<file path="src/rtl/processor_debug_cmd_arbiter_if.sv">
// processor_debug_cmd_arbiter_if: requester, core and lock signals of the debug command arbiter
interface processor_debug_cmd_arbiter_if;
  logic [1:0]       req;
  logic [1:0]       req_busy;
  logic [1:0][3:0]  req_command;
  logic [1:0][11:0] req_target;
  logic [1:0][31:0] req_data;
  logic [1:0]       rsp_valid;
  logic [1:0]       rsp_error;
  logic [1:0][31:0] rsp_data;
  logic             core_req;
  logic             core_busy;
  logic [3:0]       core_command;
  logic [11:0]      core_target;
  logic [31:0]      core_data;
  logic             core_valid;
  logic             core_error;
  logic [31:0]      core_rdata;
  logic             lock_valid;
  logic             lock_owner;
  modport master (
    input  req, req_command, req_target, req_data, core_busy, core_valid, core_error, core_rdata,
    output req_busy, rsp_valid, rsp_error, rsp_data, core_req, core_command, core_target, core_data,
           lock_valid, lock_owner
  );
  modport slave (
    output req, req_command, req_target, req_data, core_busy, core_valid, core_error, core_rdata,
    input  req_busy, rsp_valid, rsp_error, rsp_data, core_req, core_command, core_target, core_data,
           lock_valid, lock_owner
  );
endinterface

</file>
<file path="src/rtl/processor_debug_cmd_arbiter.sv">
// processor_debug_cmd_arbiter: round-robin sharing of the core debug port between two requesters with stop-lock and response timeout
module processor_debug_cmd_arbiter #(
  parameter logic [15:0] P_TIMEOUT = 16'd65535
) (
  input logic iCLOCK,
  input logic inRESET,
  processor_debug_cmd_arbiter_if.master bus
);
  typedef enum logic [1:0] {IDLE, ISSUE, WAIT} state_t;
  state_t           state, state_nx;
  logic [15:0]      cnt;
  logic             last, owner;
  logic [3:0]       cmd;
  logic [11:0]      tgt;
  logic [31:0]      dat;
  logic             lock_valid, lock_owner;
  logic [1:0]       rsp_valid, rsp_error;
  logic [1:0][31:0] rsp_data;
  logic [1:0]       cand;
  logic             gnt_valid, gnt, core_req, rsp_hit, expire, done;
  // grant selection: a lock narrows eligibility to its owner, a tie goes to the requester not served last
  always_comb begin
    cand      = bus.req & (lock_valid ? (lock_owner ? 2'b10 : 2'b01) : 2'b11);
    gnt_valid = state == IDLE && |cand;
    gnt       = &cand ? ~last : cand[1];
    core_req  = state == ISSUE && !bus.core_busy;
    rsp_hit   = state == WAIT && bus.core_valid;
    expire    = state == WAIT && !bus.core_valid && cnt == P_TIMEOUT - 16'd1;
    done      = rsp_hit || expire;
  end
  // next-state: accept in IDLE, strobe the core in ISSUE, finish on a response or timeout in WAIT
  always_comb begin
    state_nx = state;
    state_nx = (state == IDLE && gnt_valid) ? ISSUE :
               (state == ISSUE && core_req) ? WAIT  :
               done                         ? IDLE  : state;
  end
  // state register; reset abandons any outstanding command
  always_ff @(posedge iCLOCK) begin
    if (!inRESET) state <= IDLE;
    else          state <= state_nx;
  end
  // command capture on acceptance, remembering the winner for round-robin and response routing
  always_ff @(posedge iCLOCK) begin
    if (!inRESET) begin
      last  <= 1'b1;
      owner <= 1'b0;
      cmd   <= '0;
      tgt   <= '0;
      dat   <= '0;
    end else if (gnt_valid) begin
      last  <= gnt;
      owner <= gnt;
      cmd   <= bus.req_command[gnt];
      tgt   <= bus.req_target[gnt];
      dat   <= bus.req_data[gnt];
    end
  end
  // response timeout counter, running only while waiting on the core
  always_ff @(posedge iCLOCK) begin
    if (!inRESET) cnt <= '0;
    else          cnt <= (state == WAIT && !done) ? cnt + 16'd1 : '0;
  end
  // one-cycle response pulse to the owner; a timeout reports an error with zero data
  always_ff @(posedge iCLOCK) begin
    if (!inRESET) begin
      rsp_valid <= '0;
      rsp_error <= '0;
      rsp_data  <= '0;
    end else begin
      rsp_valid <= '0;
      if (done) begin
        rsp_valid[owner] <= 1'b1;
        rsp_error[owner] <= rsp_hit ? bus.core_error : 1'b1;
        rsp_data[owner]  <= rsp_hit ? bus.core_rdata : 32'd0;
      end
    end
  end
  // exclusive lock: a successful STOP grabs the core, a successful GO/INTGO releases it
  always_ff @(posedge iCLOCK) begin
    if (!inRESET) begin
      lock_valid <= 1'b0;
      lock_owner <= 1'b0;
    end else if (rsp_hit && !bus.core_error) begin
      if (cmd == 4'hF) begin
        lock_valid <= 1'b1;
        lock_owner <= owner;
      end else if (cmd == 4'h8 || cmd == 4'h9) begin
        lock_valid <= 1'b0;
      end
    end
  end
  assign bus.req_busy     = ~{gnt_valid & gnt, gnt_valid & ~gnt} | {2{~inRESET}};
  assign bus.core_req     = core_req;
  assign bus.core_command = cmd;
  assign bus.core_target  = tgt;
  assign bus.core_data    = dat;
  assign bus.rsp_valid    = rsp_valid;
  assign bus.rsp_error    = rsp_error;
  assign bus.rsp_data     = rsp_data;
  assign bus.lock_valid   = lock_valid;
  assign bus.lock_owner   = lock_owner;
endmodule

</file>
<file path="src/flat_wrapper.sv">
// flat-port wrapper written by rule: the top's interface ports become plain ports
module processor_debug_cmd_arbiter_flat 
#(
  parameter logic [15:0] P_TIMEOUT = 16'd65535
)
  (iCLOCK, inRESET, bus_req, bus_req_command, bus_req_target, bus_req_data, bus_core_busy, bus_core_valid, bus_core_error, bus_core_rdata, bus_req_busy, bus_rsp_valid, bus_rsp_error, bus_rsp_data, bus_core_req, bus_core_command, bus_core_target, bus_core_data, bus_lock_valid, bus_lock_owner);
  processor_debug_cmd_arbiter_if bus_i ();
  input logic iCLOCK;
  input logic inRESET;
  input wire logic [$bits(bus_i.req)-1:0] bus_req;
  input wire logic [$bits(bus_i.req_command)-1:0] bus_req_command;
  input wire logic [$bits(bus_i.req_target)-1:0] bus_req_target;
  input wire logic [$bits(bus_i.req_data)-1:0] bus_req_data;
  input wire logic [$bits(bus_i.core_busy)-1:0] bus_core_busy;
  input wire logic [$bits(bus_i.core_valid)-1:0] bus_core_valid;
  input wire logic [$bits(bus_i.core_error)-1:0] bus_core_error;
  input wire logic [$bits(bus_i.core_rdata)-1:0] bus_core_rdata;
  output wire logic [$bits(bus_i.req_busy)-1:0] bus_req_busy;
  output wire logic [$bits(bus_i.rsp_valid)-1:0] bus_rsp_valid;
  output wire logic [$bits(bus_i.rsp_error)-1:0] bus_rsp_error;
  output wire logic [$bits(bus_i.rsp_data)-1:0] bus_rsp_data;
  output wire logic [$bits(bus_i.core_req)-1:0] bus_core_req;
  output wire logic [$bits(bus_i.core_command)-1:0] bus_core_command;
  output wire logic [$bits(bus_i.core_target)-1:0] bus_core_target;
  output wire logic [$bits(bus_i.core_data)-1:0] bus_core_data;
  output wire logic [$bits(bus_i.lock_valid)-1:0] bus_lock_valid;
  output wire logic [$bits(bus_i.lock_owner)-1:0] bus_lock_owner;
  assign bus_i.req = bus_req;
  assign bus_i.req_command = bus_req_command;
  assign bus_i.req_target = bus_req_target;
  assign bus_i.req_data = bus_req_data;
  assign bus_i.core_busy = bus_core_busy;
  assign bus_i.core_valid = bus_core_valid;
  assign bus_i.core_error = bus_core_error;
  assign bus_i.core_rdata = bus_core_rdata;
  assign bus_req_busy = bus_i.req_busy;
  assign bus_rsp_valid = bus_i.rsp_valid;
  assign bus_rsp_error = bus_i.rsp_error;
  assign bus_rsp_data = bus_i.rsp_data;
  assign bus_core_req = bus_i.core_req;
  assign bus_core_command = bus_i.core_command;
  assign bus_core_target = bus_i.core_target;
  assign bus_core_data = bus_i.core_data;
  assign bus_lock_valid = bus_i.lock_valid;
  assign bus_lock_owner = bus_i.lock_owner;
  processor_debug_cmd_arbiter #(.P_TIMEOUT(P_TIMEOUT)) u_core (.iCLOCK(iCLOCK), .inRESET(inRESET), .bus(bus_i));
endmodule
</file>
<file path="config.mk">
export PLATFORM = ihp-sg13g2
export DESIGN_NAME = processor_debug_cmd_arbiter_flat
export DESIGN_NICKNAME = d
export VERILOG_FILES = /design/src/rtl/processor_debug_cmd_arbiter_if.sv /design/src/rtl/processor_debug_cmd_arbiter.sv /design/src/flat_wrapper.sv
export SDC_FILE = /design/constraint.sdc
export NUM_CORES = 1
export LEC_CHECK = 0
export ABC_CLOCK_PERIOD_IN_PS = 2200
export BUFFER_PORTS_ARGS = -buffer_cell sg13g2_buf_2
export CORE_MARGIN = 20
export CORE_UTILIZATION = 30
export DETAILED_ROUTE_END_ITERATION = 12
export SYNTH_ARGS = -nofsm -noshare
export SYNTH_HDL_FRONTEND = slang
export SYNTH_SLANG_ARGS = --single-unit
</file>
<file path="constraint.sdc">
create_clock -name iCLOCK -period 2.2 [get_ports iCLOCK]
set_input_delay 0.66 -clock iCLOCK [delete_from_list [all_inputs] [get_ports iCLOCK]]
set_output_delay 0.66 -clock iCLOCK [all_outputs]
set_load 0.1 [all_outputs]
</file>
==> results of run 1 <==
[per-layer routing]
metal	part of all wire, %	vias to the layer above	track usage [%]
Metal1	-	4073	-
Metal2	48	3625	16.6
Metal3	50	168	13.1
Metal4	2.7	2	0.100
Metal5	0.0081	-	0
[sequential cells by signal, summed over array words and instances, names as in the netlist]
| signal | flops |
|---|---|
| u_core.bus.rsp_data | 64 |
| u_core.bus.core_data | 32 |
| u_core.cnt | 16 |
| u_core.bus.core_target | 12 |
| u_core.bus.core_command | 4 |
| u_core.bus.rsp_error | 2 |
| u_core.bus.rsp_valid | 2 |
| u_core.state | 2 |
| u_core.bus.lock_owner | 1 |
| u_core.bus.lock_valid | 1 |
| u_core.last | 1 |
| u_core.owner | 1 |
[critical path: cells and delay by family]
family                 cells  cell delay (ps)
AND/OR/NAND/NOR            3              450
buffers and inverters      2              220
[cell usage after synthesis (all sizes together), types with 2 or more instances]
cell type and count:
nor3 5, nor4 7, inv 56, nand3 9
nand2b 3, buf 103, xnor2 10, a21oi 71
a22oi 64, dfrbpq 138, nor2b 33, o21ai 73
nor2 22, nand3b 3, xor2 5, nand4 8
and2 98, a221oi 98, nand2 59, or2 2
[final timing paths]
kind	startpoint	to	slack, ps	cells past startpoint
worst max-delay path	bus_req[0]	bus_req_busy[0]	210	5
worst min register to register	u_core.bus.core_data[15]$_SDFFE_PN0P_	u_core.bus.core_data[15]$_SDFFE_PN0P_	300	2
worst max register to register	u_core.bus.lock_valid$_SDFFE_PN0P_	u_core.bus.core_command[0]$_SDFFE_PN0P_	580	8
worst min-delay path	u_core.bus.core_data[15]$_SDFFE_PN0P_	u_core.bus.core_data[15]$_SDFFE_PN0P_	300	2
[area by class of cell]
class,instances,area [sq um]
fillers,2867,26700
multi-input cells,574,5890
repair buffers,396,3430
clock inverters,10,54.4
inverters,56,305
flip-flops and latches,138,6760
clock buffers,50,1510
tie cells,138,1000
[cell usage in the layout (no fill, tap or decap), types with 18 or more instances in the layout]
cell type / count
buf_1: 135
nand2_1: 59
tiehi: 138
buf_8: 33
nor2b_1: 33
a21oi_1: 71
buf_16: 18
inv_1: 66
a22oi_1: 64
o21ai_1: 73
buf_2: 258
and2_1: 98
dfrbpq_1: 137
a221oi_1: 98
[per-stage QoR]
stage          utilization, %  setup TNS (ps)  setup WS [ps]  hold slack [ps]
2_1_floorplan               -            -201           -104              302
3_3_place_gp             38.1               0            256              294
3_5_place_dp             38.1               0            227              297
4_1_cts                  41.6               0            211              305
5_1_grt                  41.6               0            148              317
6_report                 41.6               0            209              303
[cells by family after synthesis]
| logic type | after synthesis |
|---|---|
| compound gates | 306 |
| other cells | 1 |
| xor+xnor | 15 |
| buf+inv | 159 |
| simple gates | 253 |
| flops | 138 |
[power breakdown]
group / switching, uW / internal (uW)
clock network: 948 / 2170
registers: 77.0 / 3620
logic: 959 / 341
total: 1980 / 6130
==> key figures, run 1 <==
Outcome
  • Status: finished with violations
  • Failing checks: max-fanout violations

Pwr
  • PD cells: 428 mW/mm^2
  • Worst vdd ir: 4.85 mV
  • Total power: 8110 uW
  • Leak pwr: 1.77 uW

Routing
  • Routed len/inst: 27.1 microns
  • Starting DRT DRC Count: 448
  • DR DRC count: 0
  • Via total after detailed routing: 7868
  • Drt first pass iters: 5
  • Routed length on Metal3: 18300 microns
  • DRT Wirelength: 36900 microns
  • Metal2 WL: around 18000 microns
  • Via density: 5.78
  • DRT antenna net count: 0
  • Routed Metal4 length: 1000 microns

STA
  • Fin Clk Skew: about 5.9 ps
  • Max-fanout violation count: 1
  • RSZ-0062 raised after global routing: no
  • F_max: 502 MHz
  • # setup viols final: 0
  • Min Clock Period, post-route: 1990 ps
  • Slew Viols, Final: 0
  • Max-slew headroom at the worst pin: 83.8%
  • Final Cycle Share: 90.5%
  • Hold Vio Cnt, Final: 0
  • Slew @ Worst Pin: 405 ps

Worst setup path
  • Crit start category: primary input
  • Setup CP Type: primary input to primary output
  • Most used cell, CP: nand3_1
  • Slowest stage delay, CP: 190 ps
  • Worst path slowest cell: nand3_1
  • Required time worst endpoint: 1540 ps
  • Crit end category: primary output
  • Crit-path cells: buf_2 -> nand3b_1 -> nand3_1 -> nand3_1 -> buf_16
  • Critical-path maximum fanout: 4
  • CP Data Arrival Time: around 1300 ps

Floorplanning
  • DIE WIDTH: 256 microns
  • Die area: 0.0654 sq mm
  • Core region area: 0.0456 sq mm
  • Starting Density: 30.6%
  • Die height: 256 microns
  • I/O pin total: 256
  • # rows: 56
  • Tap Cells: 0

Clocking
  • H-tree depth: 5
  • Hold_buf cts: 0
  • CTS tree: done
  • Num Clock Sinks: 138
  • Root buffer cell: buf_8
  • CTS resizes: 0
  • Setup repair bufs after CTS: 0
  • Clock slew at reported path FFs: approximately 30 ps
  • Cts bufs inserted: 49
  • Clock Tree Buf Depth: 3
  • Worst-Skew Late Latency: 370 ps

Logic synthesis
  • Register area share after synthesis: 48.4%
  • Proportion of synthesized area in mux cells: 0%
  • Xor-xnor portion of the synthesized cell area: 1.56%
  • Cells after Synth: 872
  • Synthesis Warnings: 1
  • Most used DFF post-synth: dfrbpq_1
  • Post-synth cell types: 30
  • Combinational family with the most area after synthesis: compound AO/OA/AOI/OAI gates
  • #FFs+latches synth: 138
  • Compound-gate portion of the synthesized area: 24.5%
  • Post-synth design cell area: approximately 0.014 sq mm
  • Leading area contributor after synthesis: dfrbpq_1
  • Dominant cells by area after synthesis: dfrbpq_1, a221oi_1, and2_1
  • Yosys top cell area share: 48.4%
  • Simple-Gate Fraction of Synth Area: 16.0%
  • Avg Inst Size Synth: 16.0 sq um

Layout
  • Area Growth Syn to Fin: 35.7%
  • Layout Nets: between 1000 and 1500
  • Fin area: 0.0190 sq mm
  • Ant. Diodes: 0
  • Share of layout cells above drive strength 1: a little under a quarter
  • Final Non-Filler Cells: 1362

Global route
  • First-pass GRT wire length: roughly 56000 microns
  • Vias in the first global route: between 8000 and 9000
  • Initial antenna violation count: 0
  • Total track usage: 7.36%
  • Largest net degree at the start of global routing: 17
  • Global route overflow: 0

Placed design
  • DP Wirelength: 29600 microns
  • Placer Congestion: approximately 0.63
  • Port Buffers: about 260
  • Placed Area: 0.0174 sq mm
  • Placed cell count: roughly 1300

Worst hold path
  • Hold Crit Class: flip-flop to flip-flop

Run
  • Max-cap violations: 0
Power figures use the tool's default switching activity.
==> run 2, diff against run 1 <==
--- a/config.mk
+++ b/config.mk
@@ -5,6 +5,7 @@
 export SDC_FILE = /design/constraint.sdc
 export NUM_CORES = 1
 export LEC_CHECK = 0
+export ABC_AREA = 1
 export ABC_CLOCK_PERIOD_IN_PS = 2200
 export BUFFER_PORTS_ARGS = -buffer_cell sg13g2_buf_2
 export CORE_MARGIN = 20
==> run 2 against run 1 <==
Effect of this change: the flow still finishes with violations (max-fanout violations); sequential share of layout area is 2.5 points higher; clock power hardly changed; via count shrank 23%; hold slack got worse by 4.3 ps; utilization is 0.12 points lower; register-to-register slack hardly changed; cell count down 7.3%; combinational power down 38%; cell area is 6.6% lower; critical endpoint is now bus_req_busy[1].
==> key figures, run 2 <==
Run
  • Max-cap violations: 0 (unchanged)

Outcome
  • Failing checks: max-fanout violations
  • Status: finished with violations

Routing
  • DRT antenna net count: 0 (unchanged)
  • Routed len/inst: 25.1 microns (-7.2%)
  • Via density: 4.79 (-17%)
  • Starting DRT DRC Count: 191 (-57%)
  • Drt first pass iters: 4 (-1)
  • Via total after detailed routing: 6048 (-23%)
  • DRT Wirelength: 31700 microns (-14%)
  • DR DRC count: 0 (unchanged)

Clocking
  • CTS tree: done
  • H-tree depth: 5 (unchanged)
  • Setup repair bufs after CTS: 0 (unchanged)
  • CTS resizes: 0 (unchanged)
  • Hold_buf cts: 0 (unchanged)
  • Clock slew at reported path FFs: 20 ps (about the same)
  • Worst-Skew Late Latency: 370 ps (about the same)
  • Root buffer cell: buf_8
  • Num Clock Sinks: 138 (unchanged)
  • Clock Tree Buf Depth: 3 (unchanged)
  • Cts bufs inserted: 49 (unchanged)

Floorplanning
  • Tap Cells: 0 (unchanged)
  • Starting Density: 30.8% (+0.20 points)
  • Die height: 250 microns (-2.5%)
  • I/O pin total: 256 (unchanged)
  • Die area: 0.0623 sq mm (-4.9%)
  • Core region area: 0.0427 sq mm (-6.4%)
  • # rows: 54 (-3.6%)
  • DIE WIDTH: 250 microns (-2.5%)

STA
  • # setup viols final: 0 (unchanged)
  • Hold Vio Cnt, Final: 0 (unchanged)
  • F_max: 476 MHz (-5.1%)
  • RSZ-0062 raised after global routing: no
  • Max-fanout violation count: 1 (unchanged)
  • Max-slew headroom at the worst pin: 87.9% (+4.1 points)
  • Setup tns final: 0 ps (unchanged)
  • Worst Slack Setup Final: 101 ps (-107 ps)
  • Slew Viols, Final: 0 (unchanged)
  • Min Clock Period, post-route: 2100 ps (+107 ps)
  • Final Cycle Share: 95.4% (+4.9 points)
  • Slew @ Worst Pin: 303 ps (-102 ps)
  • Fin Clk Skew: 6.28 ps (+0.334 ps)

Layout
  • Area Growth Syn to Fin: 34.4%
  • Layout Nets: 1389 (-6.7%)
  • Share of layout cells above drive strength 1: 38.2% (+14 points)
  • Fin area: 0.0177 sq mm (-6.6%)
  • Commonest non-fill, non-tap cells in the layout: buf_2, dfrbpq_1, tiehi
  • Layout fillers: 2664 (-7.1%)
  • Ant. Diodes: 0 (unchanged)
  • Commonest non-fill, non-tap cell in the layout: buf_2
  • Register Area: 0.00676 sq mm (about the same)
  • Max FFs per register: 64 (unchanged)
  • Most flops, register: u_core.bus.rsp_data
  • Multi-input logic area: 0.00504 sq mm (-14%)

Worst setup path
  • CP Data Arrival Time: 1440 ps (+110 ps)
  • Required time worst endpoint: 1540 ps (about the same)
  • Worst path slowest cell: nand3_1
  • Crit-path cells: buf_2 -> nor2b_2 -> a21oi_2 -> nor2b_2 -> nand3_1 -> buf_8 -> buf_16
  • Setup CP Type: primary input to primary output
  • Crit start category: primary input
  • Critical-path maximum fanout: 8 (+4)
  • Crit end category: primary output
  • Most used cell, CP: nor2b_2
  • Slowest stage delay, CP: 190 ps (about the same)

Logic synthesis
  • Commonest cells in the netlist: dfrbpq_1, nand2_1, nor2_1
  • Avg Inst Size Synth: 16.7 sq um (+4.0%)
  • Post-synth cell types: 25 (-17%)
  • Cells after Synth: 790 (-9.4%)
  • Leading area contributor after synthesis: dfrbpq_1
  • Register area share after synthesis: 51.3% (+3.0 points)
  • Synthesis Warnings: 1 (unchanged)
  • #FFs+latches synth: 138 (unchanged)
  • Top-count cell post-synth: dfrbpq_1
  • Most used DFF post-synth: dfrbpq_1
  • Yosys top cell area share: 51.3% (+3.0 points)
  • Post-synth design cell area: 0.0132 sq mm (-5.8%)
  • Dominant cells by area after synthesis: dfrbpq_1, nand2_1, a21oi_2

Global route
  • Vias in the first global route: 6619 (-20%)
  • Initial antenna violation count: 0 (unchanged)
  • Largest net degree at the start of global routing: 17 (unchanged)
  • Global route overflow: 0 (unchanged)
  • First-pass GRT wire length: 46700 microns (-17%)
  • Total track usage: 6.67% (-0.69 points)

Placed design
  • Placed Area: 0.0161 sq mm (-7.2%)
  • Port Buffers: 255 (unchanged)
  • Placer Congestion: 0.607 (-2.9%)
  • DP Wirelength: 26000 microns (-12%)
  • Pre-CTS setup slack: 95.5 ps (-131 ps)

Pwr
  • PD cells: 422 mW/mm^2 (-1.4%)
  • Worst vdd ir: 9.40 mV (+94%)
  • Leak pwr: 1.66 uW (-5.8%)
  • Total power: 7470 uW (-7.9%)

Worst hold path
  • Hold Crit Class: flip-flop to flip-flop
## run 2: cells by family (layout without fill, tap and decap cells)
family,count (synthesis),count (layout),synth area share (%)
AND/OR/NAND/NOR,441,441,29.3
AO/OA/AOI/OAI,91,91,8.71
XOR/XNOR,2,2,0.220
flip-flops,138,138,51.3
buffers and inverters,117,452,10.4
other,1,138,0.0551
## run 2: final timing paths
kind / from / end / slack (ps) / cells after the start
max: bus_req[1] / bus_req_busy[1] / 100 / 7
max reg2reg: u_core.bus.lock_valid$_SDFFE_PN0P_ / u_core.bus.core_data[26]$_SDFFE_PN0P_ / 590 / 11
min: u_core.bus.rsp_data[47]$_SDFFE_PN0P_ / u_core.bus.rsp_data[47]$_SDFFE_PN0P_ / 300 / 2
min reg2reg: u_core.bus.rsp_data[47]$_SDFFE_PN0P_ / u_core.bus.rsp_data[47]$_SDFFE_PN0P_ / 300 / 2
## run 2: through the flow
stage | instances | utilization, % | hold WS, ps
after detailed placement | 1203 | 37.8 | 292
after global placement | 1203 | 37.8 | 288
final | 1262 | 41.4 | 298
after CTS | 1262 | 41.4 | 301
after global routing | 1262 | 41.4 | 312
after floorplan | 927 | - | 269
## run 2: area by class of cell
cell class,instances,area share (%)
repair buffers,326,16.7
multi-input cells,534,28.5
clock inverters,10,0.307
flip-flops and latches,138,38.2
clock buffers,49,8.50
inverters,67,2.15
tie cells,138,5.66
## run 2: layer usage
metal / GRT usage [%] / wire, microns
Metal4: 0 / 213
Metal3: 11.7 / 15100
Metal2: 15.3 / 16400
Metal5: 0 / 0
## run 2: worst max-delay path: cells and delay by family
kind | cells | cell delay, ps
buffers and inverters | 3 | 290
AOI/OAI and AO/OA | 1 | 40
and+or+nand+nor | 3 | 430
## run 2: report_power, final
group / total [uW] / switching (uW) / internal (uW)
combinational: 810 / 588 / 221
sequential: 3570 / 39.4 / 3530
clock: 3090 / 923 / 2170
total: 7470 / 1550 / 5920
==> run 3, diff against run 2 <==
--- a/config.mk
+++ b/config.mk
@@ -11,6 +11,7 @@
 export CORE_MARGIN = 20
 export CORE_UTILIZATION = 30
 export DETAILED_ROUTE_END_ITERATION = 12
+export SETUP_SLACK_MARGIN = 0.5
 export SYNTH_ARGS = -nofsm -noshare
 export SYNTH_HDL_FRONTEND = slang
 export SYNTH_SLANG_ARGS = --single-unit
==> run 3 against run 2 <==
Effect of this change: critical path depth rose by 2; hold slack lost 1.8 ps; register-to-register slack gained 70 ps; first-iteration DRC count up 49%; worst setup slack improved by 36 ps; sequential share of layout area is 0.16 points lower; the run still ends with max-fanout violations unresolved; combinational power rose by 1%; cell count grew 0.24%; count of clock-buffer cells in the layout unchanged; total power up 0.25%; clock skew grew 8.2 ps; via count rose by 2.5%.
==> key figures, run 3 (same netlist as run 2, synthesis figures left out) <==
Pwr
  • Total power: 7490 uW (+0.25%)
  • Leak pwr: 1.66 uW (-0.25%)
  • Worst vdd ir: 5.36 mV (-43%)
  • PD cells: 421 mW/mm^2 (-0.16%)

STA
  • F_max: 485 MHz (+1.8%)
  • Max-slew headroom at the worst pin: 89.0% (+1.1 points)
  • Setup tns final: 0 ps (unchanged)
  • Slew @ Worst Pin: 275 ps (-28.2 ps)
  • # setup viols final: 0 (unchanged)
  • Worst Slack Setup Final: 138 ps (+36.3 ps)
  • Fin Clk Skew: 14.5 ps (+8.23 ps)
  • Hold Vio Cnt, Final: 0 (unchanged)
  • Min Clock Period, post-route: 2060 ps (-36.3 ps)
  • Max-fanout violation count: 1 (unchanged)
  • Slew Viols, Final: 0 (unchanged)
  • Final Cycle Share: 93.7% (-1.6 points)
  • RSZ-0062 raised after global routing: yes

Layout
  • Commonest non-fill, non-tap cell in the layout: buf_2
  • Max FFs per register: 64 (unchanged)
  • Most flops, register: u_core.bus.rsp_data
  • Area Growth Syn to Fin: 35.0%
  • Layout fillers: 2684 (+0.75%)
  • Ant. Diodes: 0 (unchanged)
  • Commonest non-fill, non-tap cells in the layout: buf_2, dfrbpq_1, tiehi
  • Register Area: 0.00676 sq mm (unchanged)
  • Share of layout cells above drive strength 1: 38.7% (+0.46 points)
  • Multi-input logic area: 0.00505 sq mm (about the same)
  • Layout Nets: 1392 (+0.22%)

Worst setup path
  • Slowest stage delay, CP: 140 ps (-50 ps)
  • Crit start category: primary input
  • FF-to-FF path depth: 12 (+1)
  • CP Data Arrival Time: 1400 ps (-40 ps)
  • Buffers and inverters on the worst path: 5 (+2)
  • Critical-path maximum fanout: 3 (-5)
  • Crit end category: primary output
  • Critical R2R Launch: u_core.bus.lock_valid$_SDFFE_PN0P_
  • Setup CP Type: primary input to primary output
  • Required time worst endpoint: 1540 ps (about the same)
  • Critical R2R Capture: u_core.bus.core_data[18]$_SDFFE_PN0P_
  • CP delay by family, top: simple AND/OR/NAND/NOR gates
  • R2R Setup Slk: 660 ps (+70 ps)
  • Worst path slowest cell: nor2b_2
  • Crit-path cells: buf_8 -> nor2b_2 -> a21oi_2 -> nor2b_2 -> inv_8 -> nor3_2 -> buf_8 -> inv_16 -> buf_16

Global route
  • Total track usage: 6.60% (-0.070 points)
  • Global route overflow: 0 (unchanged)
  • Initial antenna violation count: 0 (unchanged)
  • Largest net degree at the start of global routing: 17 (unchanged)
  • Vias in the first global route: 6575 (-0.66%)
  • First-pass GRT wire length: 46300 microns (-0.97%)

Floorplanning
  • # rows: 54 (unchanged)
  • Die area: 0.0623 sq mm (unchanged)
  • DIE WIDTH: 250 microns (unchanged)
  • Die height: 250 microns (unchanged)
  • Starting Density: 30.8% (unchanged)
  • Tap Cells: 0 (unchanged)
  • I/O pin total: 256 (unchanged)
  • Core region area: 0.0427 sq mm (unchanged)

Outcome
  • Status: finished with violations
  • Failing checks: max-fanout violations

Placed design
  • Pre-CTS setup slack: 51.9 ps (-43.6 ps)
  • Port Buffers: 255 (unchanged)
  • Placer Congestion: 0.579 (-4.6%)
  • DP Wirelength: 25500 microns (-2.1%)

Routing
  • Routed len/inst: 24.8 microns (-1.1%)
  • DRT Wirelength: 31400 microns (-0.83%)
  • Starting DRT DRC Count: 285 (+49%)
  • Via density: 4.90 (+2.3%)
  • DR DRC count: 0 (unchanged)
  • DRT antenna net count: 0 (unchanged)
  • Drt first pass iters: 4 (unchanged)
  • Via total after detailed routing: 6199 (+2.5%)

Clocking
  • Cts bufs inserted: 49 (unchanged)
  • H-tree depth: 5 (unchanged)
  • CTS tree: done
  • Worst-Skew Late Latency: 370 ps (about the same)
  • Clock slew at reported path FFs: 20 ps (about the same)
  • Clock Tree Buf Depth: 3 (unchanged)
  • Root buffer cell: buf_8
  • Num Clock Sinks: 138 (unchanged)

Worst hold path
  • Worst Hold End: u_core.bus.rsp_data[15]$_SDFFE_PN0P_
  • Hold Path Cell Cnt: 2 (unchanged)
  • Min-delay src: u_core.bus.rsp_data[15]$_SDFFE_PN0P_
  • Hold Crit Class: flip-flop to flip-flop

Run
  • Max-cap violations: 0 (unchanged)
run 3: cell types whose count changed in the layout (fill, tap and decap cells not counted):
cell     previous run  this run
buf_1              64        62
buf_2             255       260
buf_4               3         2
buf_8              35        36
inv_1              74        73
inv_16              0         1
nand2_1           123       122
nand2_2            63        64
run 3: worst register-to-register path, stage delays in order (launching register included):
cell and delay [ps]:
dfrbpq_1 210, nor2b_2 110, nor2b_2 60, a21oi_2 40, nor2b_2 140, inv_8 40, nor3_2 130, buf_1 110
buf_2 120, buf_1 150, buf_1 180, nand2_1 80, nand2_1 40
run 3: per-stage QoR:
stage | hold slack (ps) | util [%] | cell area (sq um) | instances
after floorplan | 269 | - | 14200 | 927
final | 297 | 41.6 | 17800 | 1265
after global routing | 310 | 41.6 | 17800 | 1265
after detailed placement | 290 | 37.8 | 16100 | 1202
after global placement | 287 | 37.8 | 16100 | 1202
after CTS | 299 | 41.6 | 17800 | 1264
run 3: report_power, final:
| group | switching (uW) | total (uW) | internal [uW] |
|---|---|---|---|
| Sequential | 37.4 | 3570 | 3530 |
| Combinational | 592 | 819 | 227 |
| Clock | 935 | 3100 | 2170 |
run 3: repair_timing:
| item | in CTS | in global routing |
|---|---|---|
| setup endpoints to repair | 3 | 34 |
| hold buffers | 0 | 0 |
| resized for setup | 6 | 6 |
| pin swaps | 2 | 2 |
| setup buffers | 3 | 1 |
run 3: worst max-delay path by stage:
stage                     from              end  slack, ps  cells after the start
finish              bus_req[1]  bus_req_busy[0]        140                      9
global route        bus_req[1]  bus_req_busy[1]         70                      7
CTS                 bus_req[1]  bus_req_busy[0]        110                      9
detailed placement  bus_req[1]  bus_req_busy[1]         50                      7
global placement    bus_req[1]  bus_req_busy[1]         90                      7
floorplan           bus_req[1]  bus_req_busy[0]        250                      9
run 3: cell type report:
cell class | instances | share of cell area (%)
timing repair buffer | 329 | 16.9
clock buffer | 49 | 8.46
inverter | 67 | 2.31
multi-input combinational | 534 | 28.4
sequential | 138 | 38.0
tie | 138 | 5.63
clock inverter | 10 | 0.306
run 3: per-layer routing:
layer	part of all wire, %	track usage (%)	wire length, microns	up-vias
Metal5	0	0	0	-
Metal4	0.84	0	265	0
Metal3	42	10.2	13200	57
Metal2	57	17.0	18000	2750
Metal1	-	-	-	3392
